$ cat config.mk
export PLATFORM = asap7
export DESIGN_NAME = tof_phase_sequencer
export DESIGN_NICKNAME = d
export VERILOG_FILES = /design/src/rtl/tof_seq_pkg.sv /design/src/rtl/seq_down_counter.sv /design/src/rtl/tof_phase_sequencer.sv
export SDC_FILE = /design/constraint.sdc
export NUM_CORES = 1
export LEC_CHECK = 0
export BUFFER_PORTS_ARGS = -buffer_cell BUFx2_ASAP7_75t_R
export CORE_MARGIN = 2
export CORE_UTILIZATION = 55
export CORNER = WC
export CTS_CLUSTER_SIZE = 12
export DETAILED_ROUTE_END_ITERATION = 10
export PLACE_DENSITY = 0.86
export SLEW_MARGIN = 5
export SYNTH_ARGS = -nofsm -noshare
export SYNTH_HDL_FRONTEND = slang
export SYNTH_SLANG_ARGS = --single-unit
$ cat constraint.sdc
# times in ps, capacitances in fF
create_clock -name clk -period 481 [get_ports clk]
set_input_delay 48.1 -clock clk [delete_from_list [all_inputs] [get_ports clk]]
set_output_delay 48.1 -clock clk [all_outputs]
set_load 2 [all_outputs]
$ cat src/rtl/tof_seq_pkg.sv
// Shared types and widths for the ToF multi-phase depth sequencer.
package tof_seq_pkg;
    localparam int PHASE_W  = 3;
    localparam int ITIME_W  = 32;
    localparam int SETTLE_W = 16;
    localparam int WDOG_W   = 32;

    typedef enum logic [2:0] {
        ST_IDLE   = 3'd0,
        ST_SETTLE = 3'd1,
        ST_START  = 3'd2,
        ST_WAIT   = 3'd3,
        ST_DONE   = 3'd4,
        ST_ABORT  = 3'd5
    } seq_state_e;
endpackage

$ cat src/rtl/seq_down_counter.sv
// Loadable down-counter that saturates at zero and flags when it is empty.
module seq_down_counter #(
    parameter int W = 16
) (
    input  logic         clk,
    input  logic         reset_n,
    input  logic         i_load,
    input  logic [W-1:0] i_load_val,
    input  logic         i_dec,
    output logic         o_zero
);
    logic [W-1:0] r_count;

    always_ff @(posedge clk or negedge reset_n) begin
        if (!reset_n) begin
            r_count <= '0;
        end else if (i_load) begin
            r_count <= i_load_val;
        end else if (i_dec && (r_count != '0)) begin
            r_count <= r_count - W'(1);
        end
    end

    assign o_zero = (r_count == '0);
endmodule

$ cat src/rtl/tof_phase_sequencer.sv
// Steps the PMD frame timing through NUM_PHASES modulation phases per depth sequence.
// Optional frame watchdog enabled by defining TOF_SEQ_TIMEOUT_EN.
module tof_phase_sequencer
    import tof_seq_pkg::*;
#(
    parameter int NUM_PHASES     = 4,
    parameter int TIMEOUT_CYCLES = 50_000_000
) (
    input  logic               clk,
    input  logic               reset_n,
    input  logic               seq_start,
    input  logic               seq_abort,
    output logic               seq_rdy,
    output logic               seq_done,
    output logic               seq_error,
    input  logic [ITIME_W-1:0] integration_time_in,
    input  logic [SETTLE_W-1:0] phase_settle,
    output logic [ITIME_W-1:0] integration_time,
    output logic [PHASE_W-1:0] phase,
    output logic [PHASE_W-1:0] buf_sel,
    output logic               frame_start,
    input  logic               frame_rdy,
    input  logic               frame_done
);
    localparam logic [PHASE_W-1:0] LAST_PHASE = PHASE_W'(NUM_PHASES - 1);

    seq_state_e          r_state;
    seq_state_e          w_state_next;
    logic [PHASE_W-1:0]  r_phase;
    logic [ITIME_W-1:0]  r_itime;
    logic [SETTLE_W-1:0] r_settle_val;
    logic                w_accept;
    logic                w_advance;
    logic                w_dec;
    logic                w_cnt_zero;
    logic                w_wdog_expired;

    // Reload uses the settle value captured at start so later input changes cannot leak in.
    seq_down_counter #(.W(SETTLE_W)) u_settle_cnt (
        .clk        (clk),
        .reset_n    (reset_n),
        .i_load     (w_accept | w_advance),
        .i_load_val (w_accept ? phase_settle : r_settle_val),
        .i_dec      (w_dec),
        .o_zero     (w_cnt_zero)
    );

    always_ff @(posedge clk or negedge reset_n) begin
        if (!reset_n) begin
            r_state <= ST_IDLE;
        end else begin
            r_state <= w_state_next;
        end
    end

    always_comb begin
        w_state_next = r_state;
        w_accept     = 1'b0;
        w_advance    = 1'b0;
        w_dec        = 1'b0;
        case (r_state)
            ST_IDLE: begin
                if (seq_start) begin
                    w_accept     = 1'b1;
                    w_state_next = ST_SETTLE;
                end
            end
            ST_SETTLE: begin
                if (!w_cnt_zero) begin
                    w_dec = 1'b1;
                end else if (frame_rdy) begin
                    w_state_next = ST_START;
                end
            end
            ST_START: w_state_next = ST_WAIT;
            ST_WAIT: begin
                if (frame_done) begin
                    if (r_phase == LAST_PHASE) begin
                        w_state_next = ST_DONE;
                    end else begin
                        w_advance    = 1'b1;
                        w_state_next = ST_SETTLE;
                    end
                end else if (w_wdog_expired) begin
                    w_state_next = ST_ABORT;
                end
            end
            ST_DONE:  w_state_next = ST_IDLE;
            ST_ABORT: w_state_next = ST_IDLE;
            default:  w_state_next = ST_IDLE;
        endcase
        // Abort wins over everything, including a frame_done in the same cycle.
        if (seq_abort && (r_state != ST_IDLE)) begin
            w_state_next = ST_IDLE;
            w_advance    = 1'b0;
            w_dec        = 1'b0;
        end
    end

    always_ff @(posedge clk or negedge reset_n) begin
        if (!reset_n) begin
            r_phase      <= '0;
            r_itime      <= '0;
            r_settle_val <= '0;
        end else if (w_accept) begin
            r_phase      <= '0;
            r_itime      <= integration_time_in;
            r_settle_val <= phase_settle;
        end else if (w_advance) begin
            r_phase      <= r_phase + PHASE_W'(1);
        end
    end

`ifdef TOF_SEQ_TIMEOUT_EN
    logic [WDOG_W-1:0] r_wdog;
    logic              r_seq_error;

    assign w_wdog_expired = (r_wdog == WDOG_W'(TIMEOUT_CYCLES - 1));

    always_ff @(posedge clk or negedge reset_n) begin
        if (!reset_n) begin
            r_wdog      <= '0;
            r_seq_error <= 1'b0;
        end else begin
            if ((w_state_next == ST_WAIT) && (r_state != ST_WAIT)) begin
                r_wdog <= '0;
            end else if (r_state == ST_WAIT) begin
                r_wdog <= r_wdog + WDOG_W'(1);
            end
            if (w_accept) begin
                r_seq_error <= 1'b0;
            end else if (w_state_next == ST_ABORT) begin
                r_seq_error <= 1'b1;
            end
        end
    end

    assign seq_error = r_seq_error;
`else
    assign w_wdog_expired = 1'b0;
    assign seq_error      = 1'b0;
`endif

    assign seq_rdy          = (r_state == ST_IDLE);
    assign seq_done         = (r_state == ST_DONE);
    assign frame_start      = (r_state == ST_START);
    assign phase            = r_phase;
    assign buf_sel          = r_phase;
    assign integration_time = r_itime;
endmodule

==> results.cfg, run 1 <==
[floorplanning]
coreArea_sq_um = 95.53
num_rows = 36
fp.dieW_um = 13.89
fp.dieH_um = 13.89
initial_core_util_pct = 56.33
io_pins = 96
die_area_sq_um = 193.0

[clock_tree]
holdBufCountCts = 45
cts.clk_slew.worst_paths_ps = 53
cts_sinks = 70
htreeDepth = 3
clk_path_buf_depth = 2
clock_latency_ps = 97
cts-buffers-inserted = 9
cts_root_buf = BUFx2
cts_setup_buffers = 0
cts_tree = built
cts_resized = 0

[global_routing]
gr-total-overflow = 0
grt_pass1_vias = 3865
grt_max_degree = 37
grtUsageTotal_pct = 7.544
grt_pass1_wl_mm = 1.936

[critical_path]
startpoint_type = flip-flop
arrival_ps = 540
worstSetupPathType = reg2reg
required_ps = 550
endpoint_kind = flip-flop
worstPathMaxFanout = 7

[cells_and_area]
area_growth_pct = 31.62
fin_area_sq_um = 70.83
antenna_cells_inserted = 0
drive_above_1_share_pct = 45.29
final_nets = 654

[run_status]
status = finished, final reports clean

[detailed_routing]
antenna_left = 0
wirelength_mm = 1.235
vias = 4254
drc = 0
first_pass_iters = 4
routed_via_density = 6.284
avgRoutedWirePerCell_um = 1.824
drt_iter0_markers = 88

[logic_synthesis]
synthArstFlopShare_pct = 100.0
synth_common_cells = DFFASRHQNx1 (70), INVx1 (57), AND2x2 (42)
synth_area_per_cell_sq_um = 0.1443
yosysTopAreaCell = DFFASRHQNx1
synth_area_leaders = DFFASRHQNx1 (49%), AND2x2 (6.8%), AO21x1 (6.5%)
ys_ff_latch = 70
yosysMostFrequentCell = DFFASRHQNx1
yosysUniqueCellTypes = 40
synth_top_flop_cell = DFFASRHQNx1
synth_area_sq_um = 53.82
synthCells = 373
yosysWarnings = 1
synth.top_cell.area_share_pct = 49.31
yosysSeqAreaShare_pct = 49.31

[run]
maxCapViolCount = 0

[timing]
min_period_ps = 471.2
finalSetupViolations = 0
setup_tns_ps = 0
maxSlewHeadroom_pct = 30.11
rsz0062_at_grt = no
skew_ps = 9.947
finalCritPeriodShare_pct = 97.97
slew_viol_final = 0
worstMarginPinSlew_ps = 223.7
clock.fmax_mhz = 2122
final_hold_viol_count = 0

[placement]
dp_hpwl_um = 903.8
numPortBuffers = 94
place_congestion = 0.5363
placed_cell_area_sq_um = 65.38

[power_and_ir_drop]
power_density_mw_per_mm2 = 9708
ir_drop_v = 0.004303
leakage_nw = 691.6

[hold_path]
hold_path.class = in2reg
cells in the final DEF (no fill, tap or decap), types with 9 or more instances in the layout:
| cell | instances |
|---|---|
| AO21x1 | 40 |
| NOR2x1 | 11 |
| INVx1 | 57 |
| OAI21x1 | 9 |
| OA21x2 | 11 |
| AND4x1 | 9 |
| AND3x1 | 12 |
| OA211x2 | 11 |
| BUFx2 | 178 |
| AND2x2 | 42 |
| NAND2x1 | 11 |
| DFFASRHQNx1 | 70 |
| TIEHIx1 | 70 |
| OR3x1 | 15 |
critical path, cell delays in order (launching register included):
cell	delay, ps
DFFASRHQNx1	128
BUFx3	54
OR4x2	90
BUFx2	53
NOR3x1	43
AND2x2	44
AO211x2	31
layer usage:
layer,wire (um),up-vias,GRT usage [%]
M7,0,-,0
M6,0,0,0
M5,55,0,2.183
M4,154,58,2.660
M3,574,337,14.82
M2,451,2248,17.26
M1,-,1611,-
kinds of logic (layout without fill, tap and decap cells):
kind of cell / after synthesis / count (layout) / share of synthesized area, %
other: 2 / 71 / 0.1626
AND/OR/NAND/NOR: 119 / 119 / 21.59
buffers and inverters: 88 / 251 / 9.916
AO/OA/AOI/OAI: 91 / 91 / 18.10
flip-flops: 70 / 70 / 49.31
XOR/XNOR: 3 / 3 / 0.9212
registers in the layout (all words and copies together) (netlist names):
signal	count
buf_sel	3
r_settle_val	16
u_settle_cnt.r_count	16
r_state	3
integration_time	32
final timing paths:
| check | start | endpoint | slack, ps | cells after the start |
|---|---|---|---|---|
| max in group asynchronous | reset_n | integration_time[30] | 364 | 4 |
| max reg2reg | r_state[0] | u_settle_cnt.r_count[14] | 10 | 6 |
| min | phase_settle[7] | r_settle_val[7] | 4 | 4 |
| max | r_state[0] | u_settle_cnt.r_count[14] | 10 | 6 |
| min in group asynchronous | reset_n | u_settle_cnt.r_count[2] | 25 | 4 |
| min reg2reg | r_settle_val[0] | r_settle_val[0] | 80 | 1 |
per-stage QoR:
| stage | hold slack [ps] | cells | utilization (%) | setup WS [ps] | power [mW] |
|---|---|---|---|---|---|
| floorplan | 19.85 | 442 | - | 44.44 | 0.5301 |
| global placement | 79.01 | 606 | 68.44 | 30.87 | 0.5969 |
| detailed placement | 79.66 | 606 | 68.44 | 22.51 | 0.6030 |
| CTS | 0.4657 | 667 | 73.38 | 13.61 | 0.6856 |
| global route | 0.03646 | 677 | 74.15 | 1.231 | 0.7130 |
| finish | 4.130 | 677 | 74.15 | 9.781 | 0.6876 |
where the power goes:
group          internal [mW]  leakage (nW)  switching, mW
Sequential             0.223           167         0.0284
Clock                 0.0310          22.0         0.0483
Combinational          0.173           502          0.183
area by class of cell:
type | count | area, sq um
fillers | 451 | 24.70
flip-flops and latches | 70 | 26.54
inverters | 58 | 2.552
tie cells | 71 | 3.106
multi-input cells | 213 | 21.86
clock buffers | 12 | 1.079
well taps | 72 | 2.100
clock inverters | 4 | 0.3645
repair buffers | 177 | 13.24
(Power assumes the default switching activity.)
==> run 2: changes to the inputs <==
CORE_ASPECT_RATIO = 1.4   (was unset)
CORE_MARGIN = unset   (was 2)
==> run 2 against run 1 <==
Clock skew shrank 2.8 ps. Global-route usage increased by 2.0 points. Wire length is 12% lower. Via count decreased by 5.7%. Critical endpoint unchanged.
==> results.cfg, run 2 (synthesis gave the netlist of run 1 again) <==
[cells_and_area]
final_nets = 613
largest_reg_flops = 32
antenna_cells_inserted = 0
drive_above_1_share_pct = 41.31
layout_commonest_cell = BUFx2
area_growth_pct = 27.66
fin_cells = 650
mostFrequentLayoutCells = BUFx2 (128), DFFASRHQNx1 (70), TIEHIx1 (70)

[timing]
min_period_ps = 456.9
finalCritPeriodShare_pct = 94.99
rsz0062_at_grt = no
final_hold_viol_count = 0
worstMarginPinSlew_ps = 222.7
setup_tns_ps = 0
skew_ps = 7.115
finalSetupViolations = 0
maxSlewHeadroom_pct = 30.40
clock.fmax_mhz = 2189
slew_viol_final = 0

[floorplanning]
coreArea_sq_um = 96.55
fp.dieH_um = 13.70
fp.dieW_um = 10.36
num_rows = 43
die_area_sq_um = 141.9
io_pins = 96
initial_core_util_pct = 55.74

[detailed_routing]
routed_via_density = 6.174
first_pass_iters = 3
avgRoutedWirePerCell_um = 1.672
wirelength_mm = 1.087
vias = 4013
drc = 0
drt_iter0_markers = 100
antenna_left = 0

[clock_tree]
cts_sinks = 70
clk_path_buf_depth = 2
cts.clk_slew.worst_paths_ps = 35
clock_latency_ps = 92
htreeDepth = 3
cts_setup_buffers = 0
cts-buffers-inserted = 9
cts_resized = 0
cts_root_buf = BUFx4
cts_tree = built

[critical_path]
worstSetupPathType = reg2reg
critPathCapture = u_settle_cnt.r_count[14]
required_ps = 542
startpoint = r_state[0]
startpoint_type = flip-flop
rr_worst_depth = 6
slowest_delay_ps = 137
arrival_ps = 518
path_depth = 6
critical-path-top-delay-family = flip-flops
rr_startpoint = r_state[0]
endpoint_kind = flip-flop
crit_buf_inv = 1
worstPathMaxFanout = 26
regToRegSetupSlack_ps = 24
path_cells = NOR2x1 -> AND4x1 -> AO21x1 -> BUFx6f -> OA211x2 -> AO211x2
slowest_stage = DFFASRHQNx1
rr_endpoint = u_settle_cnt.r_count[14]

[global_routing]
gr-total-overflow = 0
grt_pass1_wl_mm = 1.761
grt_pass1_vias = 3878
grt_max_degree = 49
grtUsageTotal_pct = 9.525

[run_status]
status = finished, final reports clean

[power_and_ir_drop]
power_density_mw_per_mm2 = 10110
pwr-share-seq_pct = 36.3
power.internal_mw = 0.4390
ir_drop_v = 0.004361
clkPwrFrac_pct = 13.1
leakage_nw = 666.1
switching_power_mw = 0.2547
p_total_mw = 0.6943
p_sw_share_pct = 36.68
p_comb_share_pct = 50.6

[placement]
place_congestion = 0.5371
place_inst = 619
numPortBuffers = 94
dp_hpwl_um = 831.6

[hold_path]
hold_path.class = in2reg

[run]
maxCapViolCount = 0
==> run 2: cell count changes in the layout (fill, tap and decap cells not counted), sizes merged <==
cell,previous run,this run
BUF,189,148
==> run 2: metal layers <==
layer	wire length (um)	track usage, %	share of wire [%]
M7	0	0	0
M4	115	3.490	11
M2	345	19.04	32
M3	571	20.03	53
M6	0	0	0
M5	55	4.039	5.1
==> run 2: through the flow <==
step                instance area [sq um]  util [%]  hold WS, ps  setup slack, ps
floorplan                           56.83         -        19.85            44.44
global placement                    65.89     68.24        80.09            37.62
detailed placement                  65.89     68.24        81.86            32.54
CTS                                 68.70     71.16        4.013            24.60
global route                        68.70     71.16       0.1007            9.315
finish                              68.70     71.16        5.872            24.08
==> run 2: repair_timing <==
action,in CTS,in global routing
hold endpoints to repair,61,0
setup endpoints to repair,0,0
hold buffers,15,0
==> run 2: worst reg2reg max path, stage by stage, from the launching register on <==
cell and delay (ps):
DFFASRHQNx1 137, NOR2x1 45, AND4x1 72, AO21x1 41, BUFx6f 46, OA211x2 50, AO211x2 35
==> run 2: cell type report <==
cell class,count,area [sq um]
timing repair buffer,136,10.42
fill,478,27.85
clock buffer,12,1.371
tie,71,3.106
tap,86,2.508
multi-input combinational,213,21.86
inverter,58,2.552
clock inverter,4,0.3499
sequential,70,26.54
==> run 2: worst min-delay path by stage <==
stage                            to               startpoint  depth (start not counted)
2_1_floorplan            buf_sel[0]                  reset_n                          0
3_3_place_gp        r_settle_val[0]          r_settle_val[0]                          1
3_5_place_dp        r_settle_val[0]          r_settle_val[0]                          1
4_1_cts        integration_time[29]  integration_time_in[29]                          3
5_1_grt        integration_time[27]  integration_time_in[27]                          3
6_report       integration_time[29]  integration_time_in[29]                          3
==> run 2: power by group through the flow <==
| stage | logic (mW) | clock network [mW] | registers [mW] |
|---|---|---|---|
| after floorplan | 0.270 | 0 | 0.260 |
| after global placement | 0.343 | 0 | 0.254 |
| after detailed placement | 0.348 | 0 | 0.256 |
| after CTS | 0.352 | 0.0918 | 0.252 |
| after global routing | 0.369 | 0.0962 | 0.255 |
| final | 0.352 | 0.0908 | 0.252 |
==> run 3: changes to the inputs <==
BUFFER_PORTS_ARGS = unset   (was -buffer_cell BUFx2_ASAP7_75t_R)
CELL_PAD_IN_SITES_DETAIL_PLACEMENT = 0   (was unset)
CELL_PAD_IN_SITES_GLOBAL_PLACEMENT = 2   (was unset)
CORE_UTILIZATION = 37   (was 55)
DONT_BUFFER_PORTS = 1   (was unset)
PLACE_DENSITY = 0.81   (was 0.86)
clock period = 390 ps   (was 481 ps; I/O delays follow)
==> run 3 against run 2 <==
Largest power group unchanged. Clock power is 27% higher. Sequential power is 22% higher. Final area is 8.2% higher. First-iteration DRC count is 14% higher. Sequential share of layout area is 2.9 points lower. Global-route usage is 1.6 points lower. Utilization is 19 points lower. Worst hold slack worse by 2.8 ps. The run now ends with negative setup slack unresolved.
==> results.cfg, run 3 (synthesis gave the netlist of run 1 again) <==
[timing]
setup_ws_ps = -10.84
maxSlewHeadroom_pct = 54.54
clock.fmax_mhz = 2495
finalSetupViolations = 14
slew_viol_final = 0
rsz0062_at_grt = yes
skew_ps = 7.006
final_hold_viol_count = 0
worstMarginPinSlew_ps = 145.5
whs_ps = 3.066
min_period_ps = 400.8
finalCritPeriodShare_pct = 102.8

[run]
maxCapViolCount = 0

[global_routing]
grtUsageTotal_pct = 7.929
grt_max_degree = 71
grt_pass1_vias = 4014
gr-total-overflow = 0
grt_pass1_wl_mm = 2.011

[cells_and_area]
drive_above_1_share_pct = 46.95
mostFrequentLayoutCells = BUFx2 (145), DFFASRHQNx1 (70), TIEHIx1 (70)
antenna_cells_inserted = 0
final_nets = 656
utilization_pct = 52.14
largest_reg_flops = 32
area_growth_pct = 38.09
layout_commonest_cell = BUFx2

[critical_path]
critical-path-top-delay-family = simple AND/OR/NAND/NOR gates
slowest_delay_ps = 102
endpoint_kind = flip-flop
slowest_stage = DFFASRHQNx1
worst_path_most_repeated_cell = AND4x2
worstSetupPathType = reg2reg
worstPathMaxFanout = 8
crit_buf_inv = 1
path_cells = AND4x2 -> AND4x2 -> NOR2x2 -> BUFx6f -> OR3x1 -> OA211x2
arrival_ps = 486
startpoint_type = flip-flop
required_ps = 475

[placement]
place_congestion = 0.5358
dp_hpwl_um = 849
numPortBuffers = 0

[run_status]
violations = negative setup slack
status = complete, but fails checks

[clock_tree]
cts_tree = built
cts_sinks = 70
cts-buffers-inserted = 9
clk_path_buf_depth = 2
cts_root_buf = BUFx4
cts.clk_slew.worst_paths_ps = 38
clock_latency_ps = 92
htreeDepth = 3

[floorplanning]
die_area_sq_um = 198.4
io_pins = 96
coreArea_sq_um = 142.5
fp.dieW_um = 12.19
initial_core_util_pct = 37.76
fp.dieH_um = 16.27
num_rows = 52

[power_and_ir_drop]
p_comb_share_pct = 53.8
switching_power_mw = 0.3329
ir_drop_v = 0.003720
clkPwrFrac_pct = 12.5
power_density_mw_per_mm2 = 12280
pwr-share-seq_pct = 33.7
leakage_nw = 773.4
p_sw_share_pct = 36.47
power.internal_mw = 0.5791

[detailed_routing]
routed_via_density = 5.887
wirelength_mm = 1.267
vias = 4186
avgRoutedWirePerCell_um = 1.782
drc = 0
first_pass_iters = 4
drt_iter0_markers = 114
antenna_left = 0

[hold_path]
hold_path.class = in2reg
run 3: changes by cell type in the layout (fill, tap and decap cells not counted), sizes merged:
| cell | change |
|---|---|
| BUF | +43 |
run 3: routing by layer:
| metal | share of wire, % | wire (um) | global-route usage, % | vias up |
|---|---|---|---|---|
| M7 | 0 | 0 | 0 | - |
| M6 | 0 | 0 | 0 | 0 |
| M5 | 3.9 | 50 | 2.524 | 0 |
| M4 | 9.3 | 118 | 2.470 | 55 |
| M3 | 52 | 665 | 17.35 | 235 |
| M2 | 34 | 432 | 16.11 | 2283 |
| M1 | - | - | - | 1613 |
run 3: cell type report:
cell class	count	area, sq um
tap	104	3.033
multi-input combinational	213	22.57
inverter	58	2.552
clock inverter	4	0.3645
fill	730	68.22
clock buffer	12	1.341
sequential	70	26.54
timing repair buffer	179	14.81
tie	71	3.106
run 3: power groups by stage:
stage          clock, mW  combinational [mW]  sequential (mW)
2_1_floorplan          0               0.340            0.320
3_3_place_gp           0               0.415            0.312
3_5_place_dp           0               0.418            0.311
4_1_cts            0.117               0.471            0.307
5_1_grt            0.123               0.516            0.311
6_report           0.115               0.491            0.307
run 3: through the flow:
stage,TNS (ps),cell area (sq um),std cells,setup slack [ps],total power [mW]
global placement,-639.7,62.61,581,-19.37,0.7270
detailed placement,-712.0,62.61,581,-21.95,0.7296
global route,-317.3,74.31,711,-23.70,0.9496
CTS,-101.5,72.86,701,-13.14,0.8959
finish,-91.51,74.31,711,-10.84,0.9127
floorplan,-446.1,57.18,442,-35.89,0.6601
run 3: worst reg2reg max path, stage delays in order, from the launching register on:
cell         delay (ps)
DFFASRHQNx1         102
AND4x2               61
AND4x2               66
NOR2x2               31
BUFx6f               37
OR3x1                44
OA211x2              53
run 3: final timing paths:
path | from | endpoint | slack (ps) | cells past startpoint
min | phase_settle[0] | r_settle_val[0] | 3 | 4
max reg2reg | u_settle_cnt.r_count[5] | u_settle_cnt.r_count[7] | -11 | 6
min reg2reg | r_settle_val[13] | r_settle_val[13] | 102 | 2
max | u_settle_cnt.r_count[5] | u_settle_cnt.r_count[7] | -11 | 6
min in group asynchronous | reset_n | integration_time[15] | 9 | 3
max in group asynchronous | reset_n | r_settle_val[7] | 325 | 3
run 3: timing repair:
action,4_1_cts,5_1_grt
pin swaps,13,16
hold buffers,98,8
gates cloned,2,0
endpoints found under the hold margin,127,8
setup buffers,4,6
setup endpoints to repair,47,50
